--- config.mk ---
export PLATFORM = asap7
export DESIGN_NAME = prach_conv_mixer
export DESIGN_NICKNAME = d
export VERILOG_FILES = /design/src/rtl/prach_pkg.sv /design/src/rtl/prach_cmult.sv /design/src/rtl/prach_delay.sv /design/src/rtl/prach_conv_mixer.sv
export SDC_FILE = /design/constraint.sdc
export NUM_CORES = 2
export LEC_CHECK = 0
export BUFFER_PORTS_ARGS = -buffer_cell BUFx2_ASAP7_75t_R
export CAP_MARGIN = 0
export CORE_AREA = 2 2 30.3 51.6
export CORNER = TC
export CTS_BUF_LIST = BUFx8_ASAP7_75t_R
export DETAILED_ROUTE_END_ITERATION = 7
export DIE_AREA = 0 0 32.3 53.6
export PLACE_DENSITY = 0.74
export SETUP_SLACK_MARGIN = 30.0
export SLEW_MARGIN = 10
export SYNTH_ARGS = -nofsm -noshare
export SYNTH_HDL_FRONTEND = slang
export SYNTH_SLANG_ARGS = --single-unit
--- constraint.sdc ---
# times in ps, capacitances in fF
create_clock -name clk -period 1325 [get_ports clk]
set_clock_uncertainty 20 [all_clocks]
set_input_delay 265 -clock clk [delete_from_list [all_inputs] [get_ports clk]]
set_output_delay 265 -clock clk [all_outputs]
set_load 1 [all_outputs]
--- src/rtl/prach_pkg.sv ---
// Shared definitions for the PRACH conversion mixer: sizes, mixer state
// encoding, sideband payload and the rounding / saturation helpers.
package prach_pkg;

  localparam int unsigned NumChn      = 256;
  localparam int unsigned DataWidth   = 16;
  localparam int unsigned NcoFracBits = 14;
  localparam int unsigned ChnWidth    = 8;
  localparam int unsigned ProdWidth   = 2 * DataWidth;
  localparam int unsigned SumWidth    = ProdWidth + 1;
  localparam int unsigned PipeDelay   = 4;

  typedef enum logic [1:0] {
    IDLE = 2'd0,
    RUN  = 2'd1,
    ERR  = 2'd2
  } mix_state_e;

  // Sideband travelling alongside the data pipeline
  typedef struct packed {
    logic                sync;
    logic [ChnWidth-1:0] chn;
    logic                valid;
  } side_t;

  localparam logic signed [SumWidth-1:0] RndHalf = SumWidth'(1) << (NcoFracBits - 1);
  localparam logic signed [SumWidth-1:0] SatMax  = SumWidth'((1 << (DataWidth - 1)) - 1);
  localparam logic signed [SumWidth-1:0] SatMin  = ~SatMax;

  // Round half-up, then drop the NCO fraction bits (arithmetic shift)
  function automatic logic signed [SumWidth-1:0] rnd_half_up(input logic signed [SumWidth-1:0] s);
    logic signed [SumWidth-1:0] t;
    t = s + RndHalf;
    return t >>> NcoFracBits;
  endfunction

  // Clamp to the output range; returns {clipped, value}
  function automatic logic [DataWidth:0] sat_data(input logic signed [SumWidth-1:0] r);
    if (r > SatMax) begin
      return {1'b1, DataWidth'(SatMax)};
    end else if (r < SatMin) begin
      return {1'b1, DataWidth'(SatMin)};
    end
    return {1'b0, DataWidth'(r)};
  endfunction

endpackage

--- src/rtl/prach_cmult.sv ---
// Pipelined multiply by the conjugate phasor with half-up rounding:
//   re_o = re*cos + im*sin, im_o = im*cos - re*sin  (3 register stages)
// Macro PRACH_MIXER_SAT_EN selects saturation (and adds sat_o); otherwise
// the rounded result wraps to DataWidth bits.
// Ports: clk, rst_n, re_i/im_i (sample), cos_i/sin_i (NCO), re_o/im_o, sat_o.
module prach_cmult
  import prach_pkg::*;
(
  input  logic                        clk,
  input  logic                        rst_n,
  input  logic signed [DataWidth-1:0] re_i,
  input  logic signed [DataWidth-1:0] im_i,
  input  logic signed [DataWidth-1:0] cos_i,
  input  logic signed [DataWidth-1:0] sin_i,
  output logic signed [DataWidth-1:0] re_o,
  output logic signed [DataWidth-1:0] im_o
`ifdef PRACH_MIXER_SAT_EN
  ,
  output logic                        sat_o
`endif
);

  logic signed [ProdWidth-1:0] p_rc_q, p_is_q, p_ic_q, p_rs_q;
  logic signed [SumWidth-1:0]  sum_re_q, sum_im_q;
  logic signed [SumWidth-1:0]  rnd_re_c, rnd_im_c;
  logic signed [DataWidth-1:0] re_q, im_q;

  always_comb begin
    rnd_re_c = rnd_half_up(sum_re_q);
    rnd_im_c = rnd_half_up(sum_im_q);
  end

`ifdef PRACH_MIXER_SAT_EN
  logic [DataWidth:0] sat_re_c, sat_im_c;
  logic               sat_q;

  always_comb begin
    sat_re_c = sat_data(rnd_re_c);
    sat_im_c = sat_data(rnd_im_c);
  end
`endif

  // Multiply, add, round/reduce
  always_ff @(posedge clk) begin
    if (!rst_n) begin
      p_rc_q   <= '0;
      p_is_q   <= '0;
      p_ic_q   <= '0;
      p_rs_q   <= '0;
      sum_re_q <= '0;
      sum_im_q <= '0;
      re_q     <= '0;
      im_q     <= '0;
`ifdef PRACH_MIXER_SAT_EN
      sat_q    <= 1'b0;
`endif
    end else begin
      p_rc_q   <= ProdWidth'(re_i) * ProdWidth'(cos_i);
      p_is_q   <= ProdWidth'(im_i) * ProdWidth'(sin_i);
      p_ic_q   <= ProdWidth'(im_i) * ProdWidth'(cos_i);
      p_rs_q   <= ProdWidth'(re_i) * ProdWidth'(sin_i);
      sum_re_q <= SumWidth'(p_rc_q) + SumWidth'(p_is_q);
      sum_im_q <= SumWidth'(p_ic_q) - SumWidth'(p_rs_q);
`ifdef PRACH_MIXER_SAT_EN
      re_q     <= sat_re_c[DataWidth-1:0];
      im_q     <= sat_im_c[DataWidth-1:0];
      sat_q    <= sat_re_c[DataWidth] | sat_im_c[DataWidth];
`else
      re_q     <= DataWidth'(rnd_re_c);
      im_q     <= DataWidth'(rnd_im_c);
`endif
    end
  end

  assign re_o = re_q;
  assign im_o = im_q;
`ifdef PRACH_MIXER_SAT_EN
  assign sat_o = sat_q;
`endif

endmodule

--- src/rtl/prach_delay.sv ---
// Fixed-latency shift register with synchronous active-low clear.
// Ports: clk, rst_n, d_i (W bits in), q_o (d_i delayed DELAY cycles).
module prach_delay #(
  parameter int unsigned W     = 1,
  parameter int unsigned DELAY = 4
) (
  input  logic         clk,
  input  logic         rst_n,
  input  logic [W-1:0] d_i,
  output logic [W-1:0] q_o
);

  logic [W-1:0] pipe_q [DELAY];

  always_ff @(posedge clk) begin
    if (!rst_n) begin
      for (int unsigned k = 0; k < DELAY; k++) pipe_q[k] <= '0;
    end else begin
      pipe_q[0] <= d_i;
      for (int unsigned k = 1; k < DELAY; k++) pipe_q[k] <= pipe_q[k-1];
    end
  end

  assign q_o = pipe_q[DELAY-1];

endmodule

--- src/rtl/prach_conv_mixer.sv ---
// PRACH down-conversion mixer: checks frame alignment between the TDM IQ
// stream and the NCO stream, then mixes accepted samples with the conjugate
// phasor. Latency 4 cycles (input reg + 3-stage complex multiply).
// Macro PRACH_MIXER_SAT_EN enables output saturation and the sat_flag port.
// Ports: clk, rst_n (sync, active-low); din_i/din_q/din_sync (samples);
//   nco_cos/nco_sin/nco_chn/nco_sync (NCO stream); err_clr;
//   dout_i/dout_q/dout_chn/dout_sync/dout_valid; err_align (sticky); sat_flag.
module prach_conv_mixer
  import prach_pkg::*;
(
  input  logic                 clk,
  input  logic                 rst_n,
  input  logic [DataWidth-1:0] din_i,
  input  logic [DataWidth-1:0] din_q,
  input  logic                 din_sync,
  input  logic [DataWidth-1:0] nco_cos,
  input  logic [DataWidth-1:0] nco_sin,
  input  logic [ChnWidth-1:0]  nco_chn,
  input  logic                 nco_sync,
  input  logic                 err_clr,
  output logic [DataWidth-1:0] dout_i,
  output logic [DataWidth-1:0] dout_q,
  output logic [ChnWidth-1:0]  dout_chn,
  output logic                 dout_sync,
  output logic                 dout_valid,
  output logic                 err_align
`ifdef PRACH_MIXER_SAT_EN
  ,
  output logic                 sat_flag
`endif
);

  mix_state_e          state_q;
  logic [ChnWidth-1:0] cnt_q;
  logic                err_q;
  logic                coinc_c, err_evt_c, accept_c;
  logic [ChnWidth-1:0] chn_c;
  logic [DataWidth-1:0] s1_re_q, s1_im_q, s1_cos_q, s1_sin_q;
  side_t               side_c, side_q;

  // Alignment check; chn_c is both the expected NCO channel and the loaded count
  always_comb begin
    coinc_c   = din_sync & nco_sync;
    chn_c     = coinc_c ? '0 : cnt_q + ChnWidth'(1);
    err_evt_c = 1'b0;
    if (state_q == RUN) begin
      err_evt_c = (din_sync ^ nco_sync) | (nco_chn != chn_c);
    end
    accept_c  = (state_q == RUN) ? !err_evt_c : coinc_c;
  end

  // Lock FSM, channel counter and sticky error (error beats clear)
  always_ff @(posedge clk) begin
    if (!rst_n) begin
      state_q <= IDLE;
      cnt_q   <= '0;
      err_q   <= 1'b0;
    end else begin
      if (err_evt_c) begin
        state_q <= ERR;
      end else if (accept_c) begin
        state_q <= RUN;
      end
      if (accept_c) cnt_q <= chn_c;
      if (err_evt_c) begin
        err_q <= 1'b1;
      end else if (err_clr) begin
        err_q <= 1'b0;
      end
    end
  end

  // Input stage; rejected samples enter as zero so dout reads 0 when invalid
  always_ff @(posedge clk) begin
    if (!rst_n) begin
      s1_re_q  <= '0;
      s1_im_q  <= '0;
      s1_cos_q <= '0;
      s1_sin_q <= '0;
    end else begin
      s1_re_q  <= accept_c ? din_i   : '0;
      s1_im_q  <= accept_c ? din_q   : '0;
      s1_cos_q <= accept_c ? nco_cos : '0;
      s1_sin_q <= accept_c ? nco_sin : '0;
    end
  end

  always_comb begin
    side_c       = '0;
    side_c.valid = accept_c;
    side_c.chn   = accept_c ? chn_c : '0;
    side_c.sync  = accept_c & coinc_c;
  end

  prach_delay #(
    .W     ($bits(side_t)),
    .DELAY (PipeDelay)
  ) u_side_dly (
    .clk   (clk),
    .rst_n (rst_n),
    .d_i   (side_c),
    .q_o   (side_q)
  );

  prach_cmult u_cmult (
    .clk   (clk),
    .rst_n (rst_n),
    .re_i  (s1_re_q),
    .im_i  (s1_im_q),
    .cos_i (s1_cos_q),
    .sin_i (s1_sin_q),
    .re_o  (dout_i),
    .im_o  (dout_q)
`ifdef PRACH_MIXER_SAT_EN
    ,
    .sat_o (sat_flag)
`endif
  );

  assign dout_valid = side_q.valid;
  assign dout_chn   = side_q.chn;
  assign dout_sync  = side_q.sync;
  assign err_align  = err_q;

endmodule

# After elaboration in Yosys (flattened, before gate mapping)
# Memories as Yosys holds them, arrays and structs flattened.
# Index checks and enable logic that the tools add are counted.
dict set report totals {
  out_inout_bits 43
  regBits 287
  mem_bits_ro 0
  input_bits 77
  elab_cells 56
  ram_bits 40
  mem_count 1
  latchBits 0
}
# name depth word_bits rd rd_ports_with_merged_regs write_ports line
set memory_table {}
lappend memory_table {u_side_dly.pipe_q 4 10 4 0 4 prach_delay.sv:13} ;# logic [W-1:0] pipe_q [DELAY];
dict set report op_classes {
  reduce_logical 5
  muxes 14
  n_eq_ne 2
  n_div 0
  n_addsub 5
  n_lt_le_gt_ge 0
  multipliers 4
  n_shift 0
  bitwise_logic 9
}
# op n
set ops {}
lappend ops {{multiplier 16 x 16 -> 30 bit} 4}
lappend ops {{adder 30 x 15 -> 30 bit, second input constant} 2}
lappend ops {{two-way mux 10 bit} 4}
lappend ops {{adder 30 bit} 1}
lappend ops {{subtractor 30 bit} 1}
lappend ops {{two-way mux 8 bit} 2}
lappend ops {{adder 8 x 1 -> 8 bit, second input constant} 1}
lappend ops {{!= test 8 bit} 1}
lappend ops {{two-way mux 1 bit} 6}
lappend ops {{OR 1 bit} 5}
lappend ops {{two-way mux 2 bit} 2}
lappend ops {{nonzero test 2 bit} 2}
lappend ops {{bitwise AND 1 bit} 2}
lappend ops {{== test 2 x 1 -> 1 bit, second input constant} 1}
lappend ops {{AND reduction 2 bit} 1}
lappend ops {{OR reduction 2 bit} 1}
lappend ops {{logical NOT 1 bit} 1}
lappend ops {{NOT 1 bit} 1}
lappend ops {{XOR 1 bit} 1}

# Longest topological paths before layout
dict set report depth {
  depth_word 9
  depth_mapped 34
  depth_no_buf 30
}

# Modules after synthesis
# From an unflattened synthesis, not the netlist that was laid out.
dict set report unflattened {
  hier_cells 6257
  area_unflattened_um2 701.881
}
# mod area_each_um2 cells_per_inst n_inst seq_area_each_um2
set by_module_without_submodules {}
lappend by_module_without_submodules {prach_cmult 636.679 5763 1 54.238}
lappend by_module_without_submodules {prach_conv_mixer 47.706 370 1 21.870}
lappend by_module_without_submodules {prach_delay 17.496 124 1 11.664}

# Worst setup path after synthesis
# OpenSTA, ideal clock, no wires.
dict set report synth_path {
  kind {register -> register}
  startpoint {reg s1_re_q[0]}
  endpoint {reg u_cmult.p_rc_q[28]}
  t_required_ps 1284.3
  setup_time_ps 20.7
  path_buffers 4
  path_slack_ps 264.3
  stages_incl_launch_ff 28
  t_arrival_ps 1020.0
  period_less_slack_ps 1060.7
  path_cell_list {DFFHQNx1 > BUFx2 > BUFx2 > BUFx2 > BUFx2 > NOR2x1 > FAx1 > INVx1 > FAx1 > OR3x1 > INVx1 > FAx1 > XOR2x2 > FAx1 > INVx1 > FAx1 > MAJx2 > MAJx2 > OA211x2 > OR4x1 > AO221x1 > OA211x2 > OA21x2 > MAJx2 > OA21x2 > OA21x2 > XNOR2x2 > NOR2x1}
}
dict set report synth_via {
  elab_chain_cells 1
}
# element line
set synth_lines {}
lappend synth_lines {{from (decl)} prach_conv_mixer.sv:38} ;# logic [DataWidth-1:0] s1_re_q, s1_im_q, s1_cos_q, s1_sin_q;
lappend synth_lines {{from (signal assigned)} prach_conv_mixer.sv:81} ;# s1_re_q <= accept_c ? din_i : '0;
lappend synth_lines {{multiplier 16 x 16 -> 30 bit} prach_cmult.sv:58} ;# p_rc_q <= ProdWidth'(re_i) * ProdWidth'(cos_i);
lappend synth_lines {{to (signal assigned)} prach_cmult.sv:58}
lappend synth_lines {{to (decl)} prach_cmult.sv:23} ;# logic signed [ProdWidth-1:0] p_rc_q, p_is_q, p_ic_q, p_rs_q;
# No other way between the ends.
# A chain may end at the register's enable or synchronous reset.

# Worst setup path in the final report
dict set report layout_path {
  startpoint {reg s1_cos_q[1]}
  endpoint {reg u_cmult.p_ic_q[28]}
}
dict set report layout_via {
  elab_chain_cells 1
}
# element line
set layout_lines {}
lappend layout_lines {{from (decl)} prach_conv_mixer.sv:38}
lappend layout_lines {{from (signal assigned)} prach_conv_mixer.sv:83} ;# s1_cos_q <= accept_c ? nco_cos : '0;
lappend layout_lines {{multiplier 16 x 16 -> 30 bit} prach_cmult.sv:60} ;# p_ic_q <= ProdWidth'(im_i) * ProdWidth'(cos_i);
lappend layout_lines {{to (signal assigned)} prach_cmult.sv:60}
lappend layout_lines {{to (decl)} prach_cmult.sv:23}
# No other way between the ends.

==> run_results.csv <==
group,metric,value,unit
layout,n_antenna_cell,0,
drt,ant_nets,0,
layout,nets,7079,
timing,setup_tns,0,ps
worst_setup_path,cp_max_fo,21,
grt,grt_max_degree,100,
pwr,switchingPower,321,uW
timing,finalSetupViolCount,0,
pwr,p_seq_frac,0.386,
yosys,yosysWarnings,1,
timing,period_needed,1124,ps
clocking,cts_hold_buf,0,
yosys,synthFlopType,"DFFHQNx1",
floorplanning,pin_count,120,
placed_design,post_dp_cell_area,700,sq um
drt,drc,0,
layout,utilization,0.509,
grt,grtUsageTotal,0.110,
grt,grt-ovfl-total,0,
drt,wl_per_cell,2.38,um
floorplanning,fp.coreArea,1400,sq um
worst_hold_path,holdCritStartpoint,"u_side_dly.pipe_q[0][7]$_SDFF_PN0_",
grt,first_global_vias,45900,
pwr,powerDensity,1270,nW/um^2
yosys,yosysSeqAreaShare,0.127,
worst_setup_path,critical_path.startpoint,"s1_cos_q[1]$_SDFF_PN0_",
floorplanning,die-area,1730,sq um
worst_setup_path,critPathRequiredTime,1380,ps
pwr,p_clk_frac,0.261,
timing,worstMarginPinSlew,275,ps
grt,grt_pass1_wl,24000,um
clocking,path_clk_slew,16,ps
pwr,p_sw_frac,0.356,
floorplanning,initial_core_util,0.497,
layout,nFillCells,7364,
clocking,cts_made_buffers,38,
clocking,cts_max_level,2,
pwr,p_comb_frac,0.353,
floorplanning,rows,183,
pwr,power_leakage,0.697,uW
worst_setup_path,critPathKind,"reg -> reg",
timing,slew_headroom,0.139,
yosys,avgSynthCellArea,0.112,sq um
clocking,ctsResizeCount,0,
clocking,tritoncts,"done",
pwr,peakVddDrop,0.668,mV
yosys,syn-num-nets,7158,
drt,routed_wl,15600,um
placed_design,place.gp.congestion,0.639,
worst_hold_path,min_path_type,"reg -> reg",
timing,finalHoldViolCount,0,
layout,drive_gt1_frac,0.285,
timing,final-max-slew-violation-count,0,
timing,fmax,890,MHz
yosys,synth_area,694,sq um
worst_setup_path,crit_path_end_kind,"flop",
pwr,p_int,581,uW
clocking,clock_latency,93,ps
worst_setup_path,cp_data_arrival_time,1179,ps
clocking,cts_setup_buffers,0,
layout,fin_area,711,sq um
layout,area_growth,2.46,%
yosys,synthCells,6177,
placed_design,post-dp-hpwl,13200,um
timing,rsz0062_at_grt,"false",
worst_setup_path,reg2reg_from,"s1_cos_q[1]$_SDFF_PN0_",
yosys,ys_ff_latch,301,
worst_setup_path,cp-start-kind,"flop",
floorplanning,fp.dieW,32.3,um
clocking,cts.sinks,301,
flow_run,cap_violations,0,
run_status,status,"completed",
drt,vias_per_cell,6.80,
timing,fin_crit_sh,0.848,
clocking,clock_path_buffers,3,
drt,vias,44800,
clocking,cts-root-buf,"BUFx8",
drt,first_pass_iters,5,
placed_design,place_ws,218,ps
floorplanning,die_h,53.6,um
placed_design,io_buffers,119,
yosys,yosysUniqueCellTypes,45,
yosys,ys_async_sr_fraction,0,
drt,drt_first_iter_violations,1008,
timing,fin_ws,201,ps
## area by class of cell
cell class / count / area [sq um] / share of cell area
Clock inverter: 22 / 2.30 / 0.00324
Inverter: 1580 / 69.1 / 0.0973
Sequential cell: 301 / 88.4 / 0.124
Timing Repair Buffer: 191 / 15.7 / 0.0221
Multi-Input combinational cell: 3986 / 514 / 0.723
Clock buffer: 46 / 8.05 / 0.0113
Tap cell: 458 / 13.4 / 0.0188
## placed cells by master, fill, tap and decap left out, types with 84 or more instances in the layout
| cell type | instances |
|---|---|
| INVx1 | 1585 |
| MAJx2 | 153 |
| AND3x1 | 84 |
| BUFx2 | 118 |
| OR3x1 | 154 |
| OR2x2 | 198 |
| DFFHQNx1 | 258 |
| NAND2x1 | 104 |
| NOR2x1 | 1045 |
| AND2x2 | 333 |
| XNOR2x2 | 350 |
| OA21x2 | 139 |
| XOR2x2 | 202 |
| FAx1 | 904 |
| AO21x1 | 95 |
## synth_stat cells (42+ instances only)
cell type	number	share of area
AO21x1	95	0.012
BUFx2	301	0.032
XOR2x2	202	0.047
OA21x2	139	0.020
XNOR2x2	350	0.081
OAI21x1	42	0.0071
OR2x2	198	0.025
NOR2x1	1045	0.13
INVx1	1580	0.10
AND3x1	84	0.011
OR3x1	154	0.019
AND2x2	333	0.042
DFFHQNx1	301	0.13
MAJx2	153	0.029
NAND2x1	104	0.013
FAx1	904	0.27
## final timing paths
check / slack [ps] / depth (start not counted) / end
hold reg to reg: 26 / 1 / u_side_dly.pipe_q[1][7]$_SDFF_PN0_
setup reg to reg: 201 / 24 / u_cmult.p_ic_q[28]$_SDFF_PN0_
setup / recovery: 201 / 24 / u_cmult.p_ic_q[28]$_SDFF_PN0_
hold / removal: 26 / 1 / u_side_dly.pipe_q[1][7]$_SDFF_PN0_
## stage by stage
step / cells / hold WS, ps / total power (uW)
after detailed placement: 6516 / 29.1 / 678
final: 6584 / 26.2 / 904
after global routing: 6584 / 27.9 / 933
after CTS: 6584 / 25.9 / 909
after floorplan: 6177 / 28.9 / 632
after global placement: 6516 / 28.8 / 674
## flip-flops by register name (all words and copies together) (netlist names)
register           cells
s1_sin_q              16
u_side_dly.pipe_q     40
err_align              1
u_cmult.p_is_q        30
u_cmult.p_rc_q        30
u_cmult.sum_im_q      17
s1_cos_q              16
u_cmult.p_ic_q        30
s1_re_q               16
cnt_q                  8
u_cmult.im_o          16
u_cmult.p_rs_q        30
state_q                2
u_cmult.sum_re_q      17
s1_im_q               16
u_cmult.re_o          16
## cells by family (layout without fill, tap and decap cells)
group | after synthesis | count (layout) | synth area share
buffers and inverters | 1890 | 1839 | 0.133
adders and majority gates | 1057 | 1057 | 0.295
DFF | 301 | 301 | 0.127
and+or+nand+nor | 1963 | 1963 | 0.250
xor gates and xnor gates | 566 | 566 | 0.131
AOI/OAI and AO/OA | 400 | 400 | 0.0651
## metal layers
metal / routed length [um] / part of all wire / up-vias / global-route usage
M6: 2 / 0.00013 / 4 / 0.0000356
M4: 1440 / 0.092 / 424 / 0.0192
M5: 913 / 0.058 / 8 / 0.0407
M1: - / - / 15700 / -
M2: 3870 / 0.25 / 26000 / 0.186
M7: 5 / 0.00032 / - / 0.000378
M3: 9400 / 0.60 / 2550 / 0.277
## power groups by stage
stage / combinational (uW) / clock, uW / sequential (uW)
after floorplan: 299 / 0 / 333
after global placement: 317 / 0 / 357
after detailed placement: 320 / 0 / 358
after CTS: 320 / 240 / 349
after global routing: 334 / 249 / 350
final: 319 / 235 / 349
## critical path, cell delays in order, from the launching register on
cell,delay (ps)
DFFHQNx2,112
NOR2x1,42
FAx1,107
INVx1,43
XNOR2x2,33
AND3x1,37
FAx1,107
INVx1,48
XNOR2x2,46
XNOR2x2,32
FAx1,26
INVx1,22
FAx1,29
MAJx2,39
MAJx2,33
OA211x2,41
OR4x1,46
AO221x1,31
OA211x2,42
OA21x2,27
MAJx2,29
OA21x2,28
OA21x2,25
XNOR2x2,28
AND2x2,19
(Power assumes the default switching activity.)
